`config.mk`:
```
export PLATFORM = ihp-sg13g2
export DESIGN_NAME = fetch_ctrl_flat
export DESIGN_NICKNAME = d
export VERILOG_FILES = /design/src/rtl/fetch_ctrl_pkg.sv /design/src/rtl/fetch_ctrl_if.sv /design/src/rtl/fetch_ctrl_redir_sel.sv /design/src/rtl/fetch_ctrl.sv /design/src/flat_wrapper.sv
export SDC_FILE = /design/constraint.sdc
export NUM_CORES = 1
export LEC_CHECK = 0
export BUFFER_PORTS_ARGS = -buffer_cell sg13g2_buf_1
export CAP_MARGIN = 20
export CORE_AREA = 20 20 204 207
export CTS_BUF_LIST = sg13g2_buf_4 sg13g2_buf_8 sg13g2_buf_16
export CTS_CLUSTER_SIZE = 7
export DETAILED_ROUTE_END_ITERATION = 10
export DIE_AREA = 0 0 224 227
export MAX_ROUTING_LAYER = Metal4
export PLACE_DENSITY_LB_ADDON = 0.05
export SLEW_MARGIN = 20
export SYNTH_ARGS = -nofsm -noshare
export SYNTH_HDL_FRONTEND = slang
export SYNTH_SLANG_ARGS = --single-unit
```
`constraint.sdc`:
```
create_clock -name clk -period 1.2 [get_ports clk]
set_input_delay 0.06 -clock clk [delete_from_list [all_inputs] [get_ports clk]]
set_output_delay 0.06 -clock clk [all_outputs]
set_load 0.1 [all_outputs]
```
`src/rtl/fetch_ctrl_pkg.sv`:
```
// rtl/fetch_ctrl_pkg.sv - shared CPU constants and fetch FSM encoding
package fetch_ctrl_pkg;

  localparam logic [31:0] RESET_PC_DEF = 32'h0000_3000;
  localparam logic [31:0] EXC_VEC_DEF  = 32'h0000_4180;

  typedef enum logic [1:0] {
    ST_IDLE  = 2'd0,
    ST_REQ   = 2'd1,
    ST_DRAIN = 2'd2
  } fetch_state_t;

  function automatic logic [31:0] word_align(input logic [31:0] addr);
    return {addr[31:2], 2'b00};
  endfunction

endpackage

```
`src/rtl/fetch_ctrl_if.sv`:
```
// rtl/fetch_ctrl_if.sv - instruction-memory request/response bus
interface fetch_ctrl_if;

  logic        im_req;
  logic [31:0] im_addr;
  logic        im_ready;
  logic [31:0] im_rdata;

  modport master (output im_req, output im_addr, input im_ready, input im_rdata);
  modport slave  (input im_req, input im_addr, output im_ready, output im_rdata);

endinterface

```
`src/rtl/fetch_ctrl_redir_sel.sv`:
```
// rtl/fetch_ctrl_redir_sel.sv - redirect priority mux: exception, eret, branch
module redir_sel
  import fetch_ctrl_pkg::*;
#(
  parameter logic [31:0] EXC_VEC = EXC_VEC_DEF
) (
  input  logic        i_exc_req,
  input  logic        i_eret_req,
  input  logic [31:0] i_epc,
  input  logic        i_redir_valid,
  input  logic [31:0] i_redir_pc,
  output logic        o_valid,
  output logic [31:0] o_target
);

  assign o_valid  = i_exc_req | i_eret_req | i_redir_valid;
  assign o_target = i_exc_req  ? EXC_VEC :
                    i_eret_req ? i_epc   : i_redir_pc;

endmodule

```
`src/rtl/fetch_ctrl.sv`:
```
// rtl/fetch_ctrl.sv - instruction fetch controller feeding the IF/ID slot
module fetch_ctrl
  import fetch_ctrl_pkg::*;
#(
  parameter logic [31:0] RESET_PC = RESET_PC_DEF,
  parameter logic [31:0] EXC_VEC  = EXC_VEC_DEF
) (
  input  logic                clk,
  input  logic                reset,
  input  logic                stall,
  input  logic                redir_valid,
  input  logic [31:0]         redir_pc,
  input  logic                exc_req,
  input  logic                eret_req,
  input  logic [31:0]         epc,
  fetch_ctrl_if.master        imem,
  output logic                if_valid,
  output logic [31:0]         if_instr,
  output logic [31:0]         if_pc
);

  fetch_state_t r_state, w_state_nxt;
  logic [31:0]  r_pc, w_pc_nxt;
  logic [31:0]  r_stale_addr, w_stale_nxt;
  logic         r_if_valid, w_if_valid_nxt;
  logic [31:0]  r_if_instr, w_if_instr_nxt;
  logic [31:0]  r_if_pc, w_if_pc_nxt;

  logic         w_redir;
  logic [31:0]  w_target;
  logic         w_slot_free;
  logic         w_issue;
  logic         w_accept;

  redir_sel #(.EXC_VEC(EXC_VEC)) u_redir_sel (
    .i_exc_req    (exc_req),
    .i_eret_req   (eret_req),
    .i_epc        (epc),
    .i_redir_valid(redir_valid),
    .i_redir_pc   (redir_pc),
    .o_valid      (w_redir),
    .o_target     (w_target)
  );

  // A request is only presented when its response could land in the slot,
  // so a buffered instruction is never overwritten under stall.
  assign w_slot_free   = !r_if_valid || !stall;
  assign w_issue       = !reset && ((r_state == ST_DRAIN) || w_slot_free);
  assign w_accept      = w_issue && imem.im_ready && (r_state != ST_DRAIN) && !w_redir;
  assign imem.im_req   = w_issue;
  assign imem.im_addr  = (r_state == ST_DRAIN) ? r_stale_addr : r_pc;

  assign if_valid = r_if_valid;
  assign if_instr = r_if_instr;
  assign if_pc    = r_if_pc;

  always_comb begin
    w_state_nxt    = r_state;
    w_pc_nxt       = r_pc;
    w_stale_nxt    = r_stale_addr;
    w_if_valid_nxt = r_if_valid;
    w_if_instr_nxt = r_if_instr;
    w_if_pc_nxt    = r_if_pc;

    if (r_if_valid && !stall) begin
      w_if_valid_nxt = 1'b0;
    end

    case (r_state)
      ST_IDLE, ST_REQ: begin
        if (w_redir) begin
          w_pc_nxt       = word_align(w_target);
          w_if_valid_nxt = 1'b0;
          // An unanswered request stays owed to memory at its old address.
          if (w_issue && !imem.im_ready) begin
            w_state_nxt = ST_DRAIN;
            w_stale_nxt = r_pc;
          end else begin
            w_state_nxt = ST_REQ;
          end
        end else if (w_accept) begin
          w_if_valid_nxt = 1'b1;
          w_if_instr_nxt = imem.im_rdata;
          w_if_pc_nxt    = r_pc;
          w_pc_nxt       = r_pc + 32'd4;
          w_state_nxt    = stall ? ST_IDLE : ST_REQ;
        end else if (w_issue) begin
          w_state_nxt = ST_REQ;
        end else begin
          w_state_nxt = ST_IDLE;
        end
      end
      ST_DRAIN: begin
        if (w_redir) begin
          w_pc_nxt       = word_align(w_target);
          w_if_valid_nxt = 1'b0;
        end
        if (imem.im_ready) begin
          w_state_nxt = ST_REQ;
        end
      end
      default: begin
        w_state_nxt = ST_IDLE;
      end
    endcase
  end

  always_ff @(posedge clk) begin
    if (reset) begin
      r_state      <= ST_IDLE;
      r_pc         <= RESET_PC;
      r_stale_addr <= 32'd0;
      r_if_valid   <= 1'b0;
      r_if_instr   <= 32'd0;
      r_if_pc      <= 32'd0;
    end else begin
      r_state      <= w_state_nxt;
      r_pc         <= w_pc_nxt;
      r_stale_addr <= w_stale_nxt;
      r_if_valid   <= w_if_valid_nxt;
      r_if_instr   <= w_if_instr_nxt;
      r_if_pc      <= w_if_pc_nxt;
    end
  end

endmodule

```
`src/flat_wrapper.sv`:
```
// flat-port wrapper written by rule: the top's interface ports become plain ports
module fetch_ctrl_flat import fetch_ctrl_pkg::*;
#(
  parameter logic [31:0] RESET_PC = RESET_PC_DEF,
  parameter logic [31:0] EXC_VEC  = EXC_VEC_DEF
)
  (clk, reset, stall, redir_valid, redir_pc, exc_req, eret_req, epc, if_valid, if_instr, if_pc, imem_im_req, imem_im_addr, imem_im_ready, imem_im_rdata);
  fetch_ctrl_if imem_i ();
  input  logic clk;
  input  logic reset;
  input  logic stall;
  input  logic redir_valid;
  input  logic [31:0] redir_pc;
  input  logic exc_req;
  input  logic eret_req;
  input  logic [31:0] epc;
  output logic if_valid;
  output logic [31:0] if_instr;
  output logic [31:0] if_pc;
  output wire logic [$bits(imem_i.im_req)-1:0] imem_im_req;
  output wire logic [$bits(imem_i.im_addr)-1:0] imem_im_addr;
  input wire logic [$bits(imem_i.im_ready)-1:0] imem_im_ready;
  input wire logic [$bits(imem_i.im_rdata)-1:0] imem_im_rdata;
  assign imem_im_req = imem_i.im_req;
  assign imem_im_addr = imem_i.im_addr;
  assign imem_i.im_ready = imem_im_ready;
  assign imem_i.im_rdata = imem_im_rdata;
  fetch_ctrl #(.RESET_PC(RESET_PC), .EXC_VEC(EXC_VEC)) u_core (.clk(clk), .reset(reset), .stall(stall), .redir_valid(redir_valid), .redir_pc(redir_pc), .exc_req(exc_req), .eret_req(eret_req), .epc(epc), .imem(imem_i), .if_valid(if_valid), .if_instr(if_instr), .if_pc(if_pc));
endmodule
```
==> impl_summary.log, run 1 <==
INFO  metric critPathLaunch = u_core.r_state[1]
INFO  metric cap_violations = 0
INFO  metric aggregate_global_routing_overflow = 0
INFO  metric synth_largest_type_area_fraction = 46.1%
INFO  metric grt_start_max_net_pins = 17
INFO  metric setup-violations-final = 124
INFO  metric hold_class = input port to register
INFO  metric internal-power = 10400 µW
INFO  metric reg2regPathDepth = 13
INFO  metric area_growth = 60.3%
INFO  metric tightestPinTransition = 0.451 ns
INFO  metric required = 1.43 ns
INFO  metric fanout_violations = 1
INFO  metric cts-root-to-sink-buffers = 3
INFO  metric detail_route.drc_violations = 0
INFO  metric grt_pass1_vias = around 8000
INFO  metric flip_flop_and_latch_count_after_synthesis = roughly 130
INFO  metric postSynthAreaPerCell = approximately 16 µm²
INFO  metric finalWorstSetupSlack = -0.172 ns
INFO  metric yosysWarningCount = 1
INFO  metric switching_power = 2550 µW
INFO  metric dr.first_iter.drc_count = 285
INFO  metric netlist_area = between 10000 and 15000 µm²
INFO  metric die_area = 50800 µm²
INFO  metric tritoncts.num_buffers = 49
INFO  metric seq_area_frac_synth = 46.1%
INFO  metric fin_worst_skew = 0.00419 ns
INFO  metric detailedRoute.firstPassIterationCount = 4
INFO  metric clockRootBuffer = buf_8
INFO  metric synth.mux.area_fraction = 6.16%
INFO  metric clock_latency_on_the_worst_skew_pair = around 0.37 ns
INFO  metric synth_flop_cell = dfrbpq_1
INFO  metric area.sequential = 6130 µm²
INFO  metric routed_wl = ~36000 µm
INFO  metric power.sequential.fraction = 44.7%
INFO  metric grt_setup_unrepaired = true
INFO  metric global_route_wire_length_before_repair = around 54000 µm
INFO  metric core = 33400 µm²
INFO  metric clk_pin_slew = 0.03 ns
INFO  metric achievable-frequency = approximately 730 MHz
INFO  metric dr_total_vias = 7409
INFO  metric htreeDepth = 5
INFO  metric antenna_cell_count = 0
INFO  metric post_route_cells_drive_above_1_share = between 20 and 30%
INFO  metric vias_per_cell = 5.35
INFO  metric layout_min_cycle_time = 1.37 ns
INFO  metric power.static_leakage = about 0.94 µW
INFO  metric setup_tns = -15.96 ns
INFO  metric synth.largest_area_cell = dfrbpq_1
INFO  metric yosys-top-cells-area = dfrbpq_1, nand2_1, a21oi_1
INFO  metric tritoncts = built
INFO  metric endpoint_kind = register
INFO  metric ir_worst_vdd = 12.6 mV
INFO  metric row_count = 48
INFO  metric violations_in_the_final_reports = max-fanout violations, negative setup slack
INFO  metric layout.nets = 1485
INFO  metric outcome = finished, violations left
INFO  metric report.final.hold_viol_count = 0
INFO  metric critPathMaxFanout = 8
INFO  metric numPortBuffers = between 150 and 200
INFO  metric timing.reg2reg.setup_slack = -0.17 ns
INFO  metric min_period_over_period = 114%
INFO  metric synth_cells = 850
INFO  metric cellPowerDensity = between 600 and 700 nW/µm²
INFO  metric cts.sink_count = 125
INFO  metric timing.slew.headroom = 82.0%
INFO  metric grt_antenna_before_repair = 0
INFO  metric rr_startpoint = u_core.r_state[1]
INFO  metric track_usage = about an eighth
INFO  metric multi_input_comb_area = 6630 µm²
INFO  metric layout.filler_cells = 1706
INFO  metric die_w = between 200 and 250 µm
INFO  metric drt-wirelength-per-cell = 26.2 µm
INFO  metric globalplace.congestion = 0.724
INFO  metric power.share.combinational = 12.4%
INFO  metric synth_comb_area_leader = simple AND/OR/NAND/NOR gates
INFO  metric holdCritStartpoint = epc[22]
INFO  metric remaining_antenna_violation_count_after_routing = 0
INFO  metric timing.final.max_slew_violations = 0
INFO  metric critical_path_launch_point_type = register
INFO  metric whs = between 0.015 and 0.02 ns
INFO  metric parity_gate_share_of_the_synthesized_area_counting_xor_and_xnor_cells = 0%
INFO  metric p_total = 13000 µW
INFO  metric worst_ep_arrival_time = approximately 1.6 ns
INFO  metric p_sw_share = between 10% and 20%
INFO  metric effective_utilization_at_floorplan = between 30 and 40%
INFO  metric post_synth_and_or_nand_nor_area_fraction = 22.9%
INFO  metric worst-setup-path-type = register to register
INFO  metric count_of_cell_types_in_the_netlist = 36
INFO  metric power.share.clock = 42.9%
INFO  metric synthesized_area_fraction_occupied_by_ao_oa_aoi_and_oai_cells = approximately 15%
INFO  metric die-height = about 230 µm
INFO  metric floorplan.io_pins = 201
INFO  metric hpwl = about 27000 µm
INFO  metric number_of_tap_instances = 0
INFO  metric hold_depth = 5
power by group through the flow:
| stage | registers (µW) | clock network [µW] | logic (µW) |
|---|---|---|---|
| 2_1_floorplan | 5890 | 0 | 796 |
| 3_5_place_dp | 5860 | 0 | 1260 |
| 5_1_grt | 5820 | 5870 | 1720 |
| 6_report | 5820 | 5580 | 1610 |
| 3_3_place_gp | 5850 | 0 | 1250 |
| 4_1_cts | 5810 | 5640 | 1440 |
synth_stat cells, types with 4 or more instances:
cell type / instances
a21o_1: 11
a21oi_1: 139
a221oi_1: 7
a22oi_1: 9
and2_1: 9
and4_1: 5
buf_1: 30
buf_2: 28
buf_4: 16
buf_8: 24
dfrbpq_1: 125
inv_1: 12
mux2_1: 44
nand2_1: 221
nand2b_1: 13
nand3_1: 8
nand4_1: 12
nor2_1: 21
nor2b_1: 15
nor3_1: 22
nor4_1: 10
o21ai_1: 37
or2_1: 6
or3_1: 4
placed cells by master, fill, tap and decap left out, drive strengths merged:
cell	count
dfrbpq	125
and2	9
nand3	8
nor3	25
nor2b	15
and4	5
a21o	11
nor4	13
nand3b	3
buf	464
inv	17
or3	4
or4	3
a22oi	9
a21oi	140
nand2b	13
and3	3
o21ai	37
dlygate4sd3	37
nor2	22
mux2	45
nand2	222
or2	6
tielo	4
tiehi	125
a221oi	7
nand4	12
critical path, stage by stage (launching register included):
cell	delay, ns
dfrbpq_2	0.19
buf_1	0.07
buf_2	0.08
buf_2	0.08
buf_2	0.08
nand2_2	0.06
a22oi_1	0.10
buf_1	0.10
nand2b_2	0.11
buf_8	0.09
buf_16	0.09
buf_16	0.08
nand2_2	0.05
a21oi_1	0.07
kinds of logic (layout without fill, tap and decap cells):
family | after synthesis | after routing
AOI/OAI and AO/OA | 204 | 204
buffers and inverters | 111 | 518
DFF | 125 | 125
muxes | 45 | 45
other | 2 | 129
and+or+nand+nor | 363 | 363
state kept, by name (all words and copies together) (netlist names):
| register | flops |
|---|---|
| u_core.if_valid | 1 |
| u_core.if_instr | 32 |
| u_core.if_pc | 30 |
| u_core.r_stale_addr | 30 |
| u_core.r_state | 2 |
| u_core.r_pc | 30 |
final timing paths:
| check | end |
|---|---|
| setup reg to reg | u_core.if_instr[21] |
| hold reg to reg | u_core.if_instr[19] |
| hold / removal | u_core.r_pc[22] |
| setup / recovery | u_core.if_instr[21] |
per-stage QoR:
stage                     setup slack, ns  instance area (µm²)  utilization, %  std cells
after CTS                          -0.196                19600            58.9       1367
after global routing               -0.250                21300            63.9       1384
after detailed placement           -0.152                16800            50.2       1256
after global placement            -0.0652                16800            50.2       1256
final                              -0.172                21300            63.9       1384
after floorplan                    -0.179                14300               -        977
cell type report:
type | count | area share [%]
Timing Repair Buffer | 452 | 28.2
Tie cell | 129 | 4.40
Clock inverter | 4 | 0.102
Sequential cell | 125 | 28.8
Clock buffer | 49 | 7.06
Multi-Input combinational cell | 612 | 31.1
Inverter | 13 | 0.366
repair_timing:
action                                  4_1_cts  5_1_grt
endpoints found under the setup margin       83      142
hold endpoints to repair                     35        2
gates resized for setup                      80      213
pin swaps                                    10       93
hold buffers                                 35        2
cloned                                        0        0
setup buffers                                26       19
metal layers:
layer	vias up	GRT usage, %	wire, µm
Metal1	3931	-	-
Metal3	102	15.0	16300
Metal4	0	0	610
Metal5	-	-	0
Metal2	3376	22.5	19400
Power figures use the tool's default switching activity.
==> run 2, diff against run 1 <==
CELL_PAD_IN_SITES_DETAIL_PLACEMENT = 1   (was not set)
CELL_PAD_IN_SITES_GLOBAL_PLACEMENT = 2   (was not set)
CORE_AREA = 20 20 229 232   (was 20 20 204 207)
DIE_AREA = 0 0 249 252   (was 0 0 224 227)
==> run 2 against run 1 <==
Compared with the run above:
- the run still ends with max-fanout violations, negative setup slack unresolved
- sequential share of layout area shrank 1.5 points
- die area grew 23%
- via count grew 0.70%
- sequential power is essentially flat
- combinational power grew 8%
- non-clock buffer count grew 43
- largest power group unchanged
==> impl_summary.log, run 2 (synthesis results as in run 1) <==
INFO  metric outcome = finished, violations left
INFO  metric violations_in_the_final_reports = max-fanout violations, negative setup slack
INFO  metric numPortBuffers = approximately 190
INFO  metric critical_path_launch_point_type = register
INFO  metric whs = 0.0251 ns
INFO  metric grt_pass1_vias = between 8000 and 9000
INFO  metric hpwl = 30300 µm
INFO  metric remaining_antenna_violation_count_after_routing = 0
INFO  metric post-route-util = ~52%
INFO  metric crit_path_max_incr_delay = 0.19 ns
INFO  metric die_w = 249 µm
INFO  metric finalWorstSetupSlack = -0.168 ns
INFO  metric layout.nets = 1528
INFO  metric fin_area = 22500 µm²
INFO  metric p_total = 13200 µW
INFO  metric die_area = 62700 µm²
INFO  metric clockRootBuffer = buf_8
INFO  metric routed_wl = roughly 40000 µm
INFO  metric critPathMaxFanout = 4
INFO  metric vias_per_cell = 5.23
INFO  metric post_route_cells_drive_above_1_share = roughly 33%
INFO  metric floorplan.io_pins = around 200
INFO  metric grt_antenna_before_repair = 0
INFO  metric cp_cell_sequence = nor2b_2 -> buf_8 -> buf_16 -> buf_16 -> nand2_2 -> o21ai_1 -> buf_8
INFO  metric largest_reg_flops = 32
INFO  metric clk_pin_slew = about 0.02 ns
INFO  metric tightestPinTransition = between 0.4 and 0.5 ns
INFO  metric cap_violations = 0
INFO  metric track_usage = roughly 11%
INFO  metric cts.sink_count = 125
INFO  metric final_cell_mix = buf_1, nand2_2, tiehi
INFO  metric ir_worst_vdd = 25.9 mV
INFO  metric detailedRoute.firstPassIterationCount = 4
INFO  metric cts-root-to-sink-buffers = 3
INFO  metric effective_utilization_at_floorplan = 30.6%
INFO  metric antenna_cell_count = 0
INFO  metric fanout_violations = 1
INFO  metric row_count = 55
INFO  metric power.static_leakage = 1.39 µW
INFO  metric layout_min_cycle_time = 1.37 ns
INFO  metric required = 1.14 ns
INFO  metric clock_latency_on_the_worst_skew_pair = 0.38 ns
INFO  metric drt-wirelength-per-cell = 28.3 µm
INFO  metric report.final.hold_viol_count = 0
INFO  metric number_of_tap_instances = 0
INFO  metric grt_start_max_net_pins = 17
INFO  metric area_growth = 69.3%
INFO  metric detail_route.drc_violations = 0
INFO  metric hold_class = input port to register
INFO  metric tritoncts = built
INFO  metric grt_setup_unrepaired = true
INFO  metric globalplace.congestion = 0.647
INFO  metric tritoncts.num_buffers = 49
INFO  metric worst-setup-path-type = register to primary output
INFO  metric post_place_setup_slack = -0.102 ns
INFO  metric htreeDepth = 5
INFO  metric critPathBufInv = 4
INFO  metric min_period_over_period = 114%
INFO  metric fin_worst_skew = roughly 0.026 ns
INFO  metric layout.cells.most_common = buf_1
INFO  metric core = roughly 43000 µm²
INFO  metric critical_path.slowest_cell = dfrbpq_2
INFO  metric placed_cell_area = 16800 µm²
INFO  metric achievable-frequency = 731 MHz
INFO  metric endpoint_kind = primary output
INFO  metric setup-violations-final = 152
INFO  metric global_route_wire_length_before_repair = 58800 µm
INFO  metric worst_ep_arrival_time = around 1.3 ns
INFO  metric cellPowerDensity = 587 nW/µm²
INFO  metric die-height = 252 µm
INFO  metric aggregate_global_routing_overflow = 0
INFO  metric timing.final.max_slew_violations = 0
INFO  metric dr.first_iter.drc_count = 214
INFO  metric dr_total_vias = about 7500
INFO  metric timing.slew.headroom = 81.9%
INFO  metric cp_top_family = buffers and inverters
[run 2: changes by cell type in the layout (fill, tap and decap cells not counted), moves of 7 or more]
cell and change:
buf_1 +30, buf_8 +7, nand2_2 +54, dfrbpq_2 +7, dfrbpq_1 -7, nand2_1 -54
a21oi_2 +18, buf_16 +12, a21oi_1 -18
[run 2: final timing paths]
kind | from | end | slack [ns] | cells after the start
worst max-delay path | u_core.r_state[1] | imem_im_addr[29] | -0.17 | 7
worst min-delay path | stall | u_core.if_valid | 0.03 | 4
worst max register to register | u_core.r_state[1] | u_core.if_instr[20] | -0.14 | 13
worst min register to register | u_core.if_pc[2] | u_core.if_pc[2] | 0.29 | 2
[run 2: cell type report]
type,instances,area (µm²)
Inverter,13,85.3
Clock inverter,4,21.8
Tie cell,129,936
Multi-Input combinational cell,612,6950
Sequential cell,125,6140
Clock buffer,49,1500
Fill cell,2864,20900
Timing Repair Buffer,495,6860
[run 2: repair_timing]
action | in CTS | in global routing
setup buffers | 39 | 41
gates resized for setup | 118 | 316
hold buffers | 37 | 1
pin swaps | 25 | 108
setup endpoints to repair | 107 | 154
hold endpoints to repair | 35 | 1
[run 2: metrics by stage]
step           instances  TNS [ns]
2_1_floorplan        977     -1.38
3_3_place_gp        1265     -1.66
3_5_place_dp        1265     -3.25
4_1_cts             1392    -13.84
5_1_grt             1427    -31.53
6_report            1427    -13.36
[run 2: worst min-delay path: stages]
cell and delay [ns]:
buf_1 0.09, nand2_1 0.07, or2_1 0.09, a21oi_2 0.06
[run 2: per-layer routing]
metal	routed length (µm)	track usage, %	up-vias
Metal1	-	-	4005
Metal4	412	0.103	0
Metal3	18400	13.4	56
Metal5	0	-	-
Metal2	21600	19.6	3400
[run 2: power breakdown]
part           internal, µW  switching [µW]
Clock                  3960            1680
Sequential             5770            49.3
Combinational           805             938
Total                 10500            2660
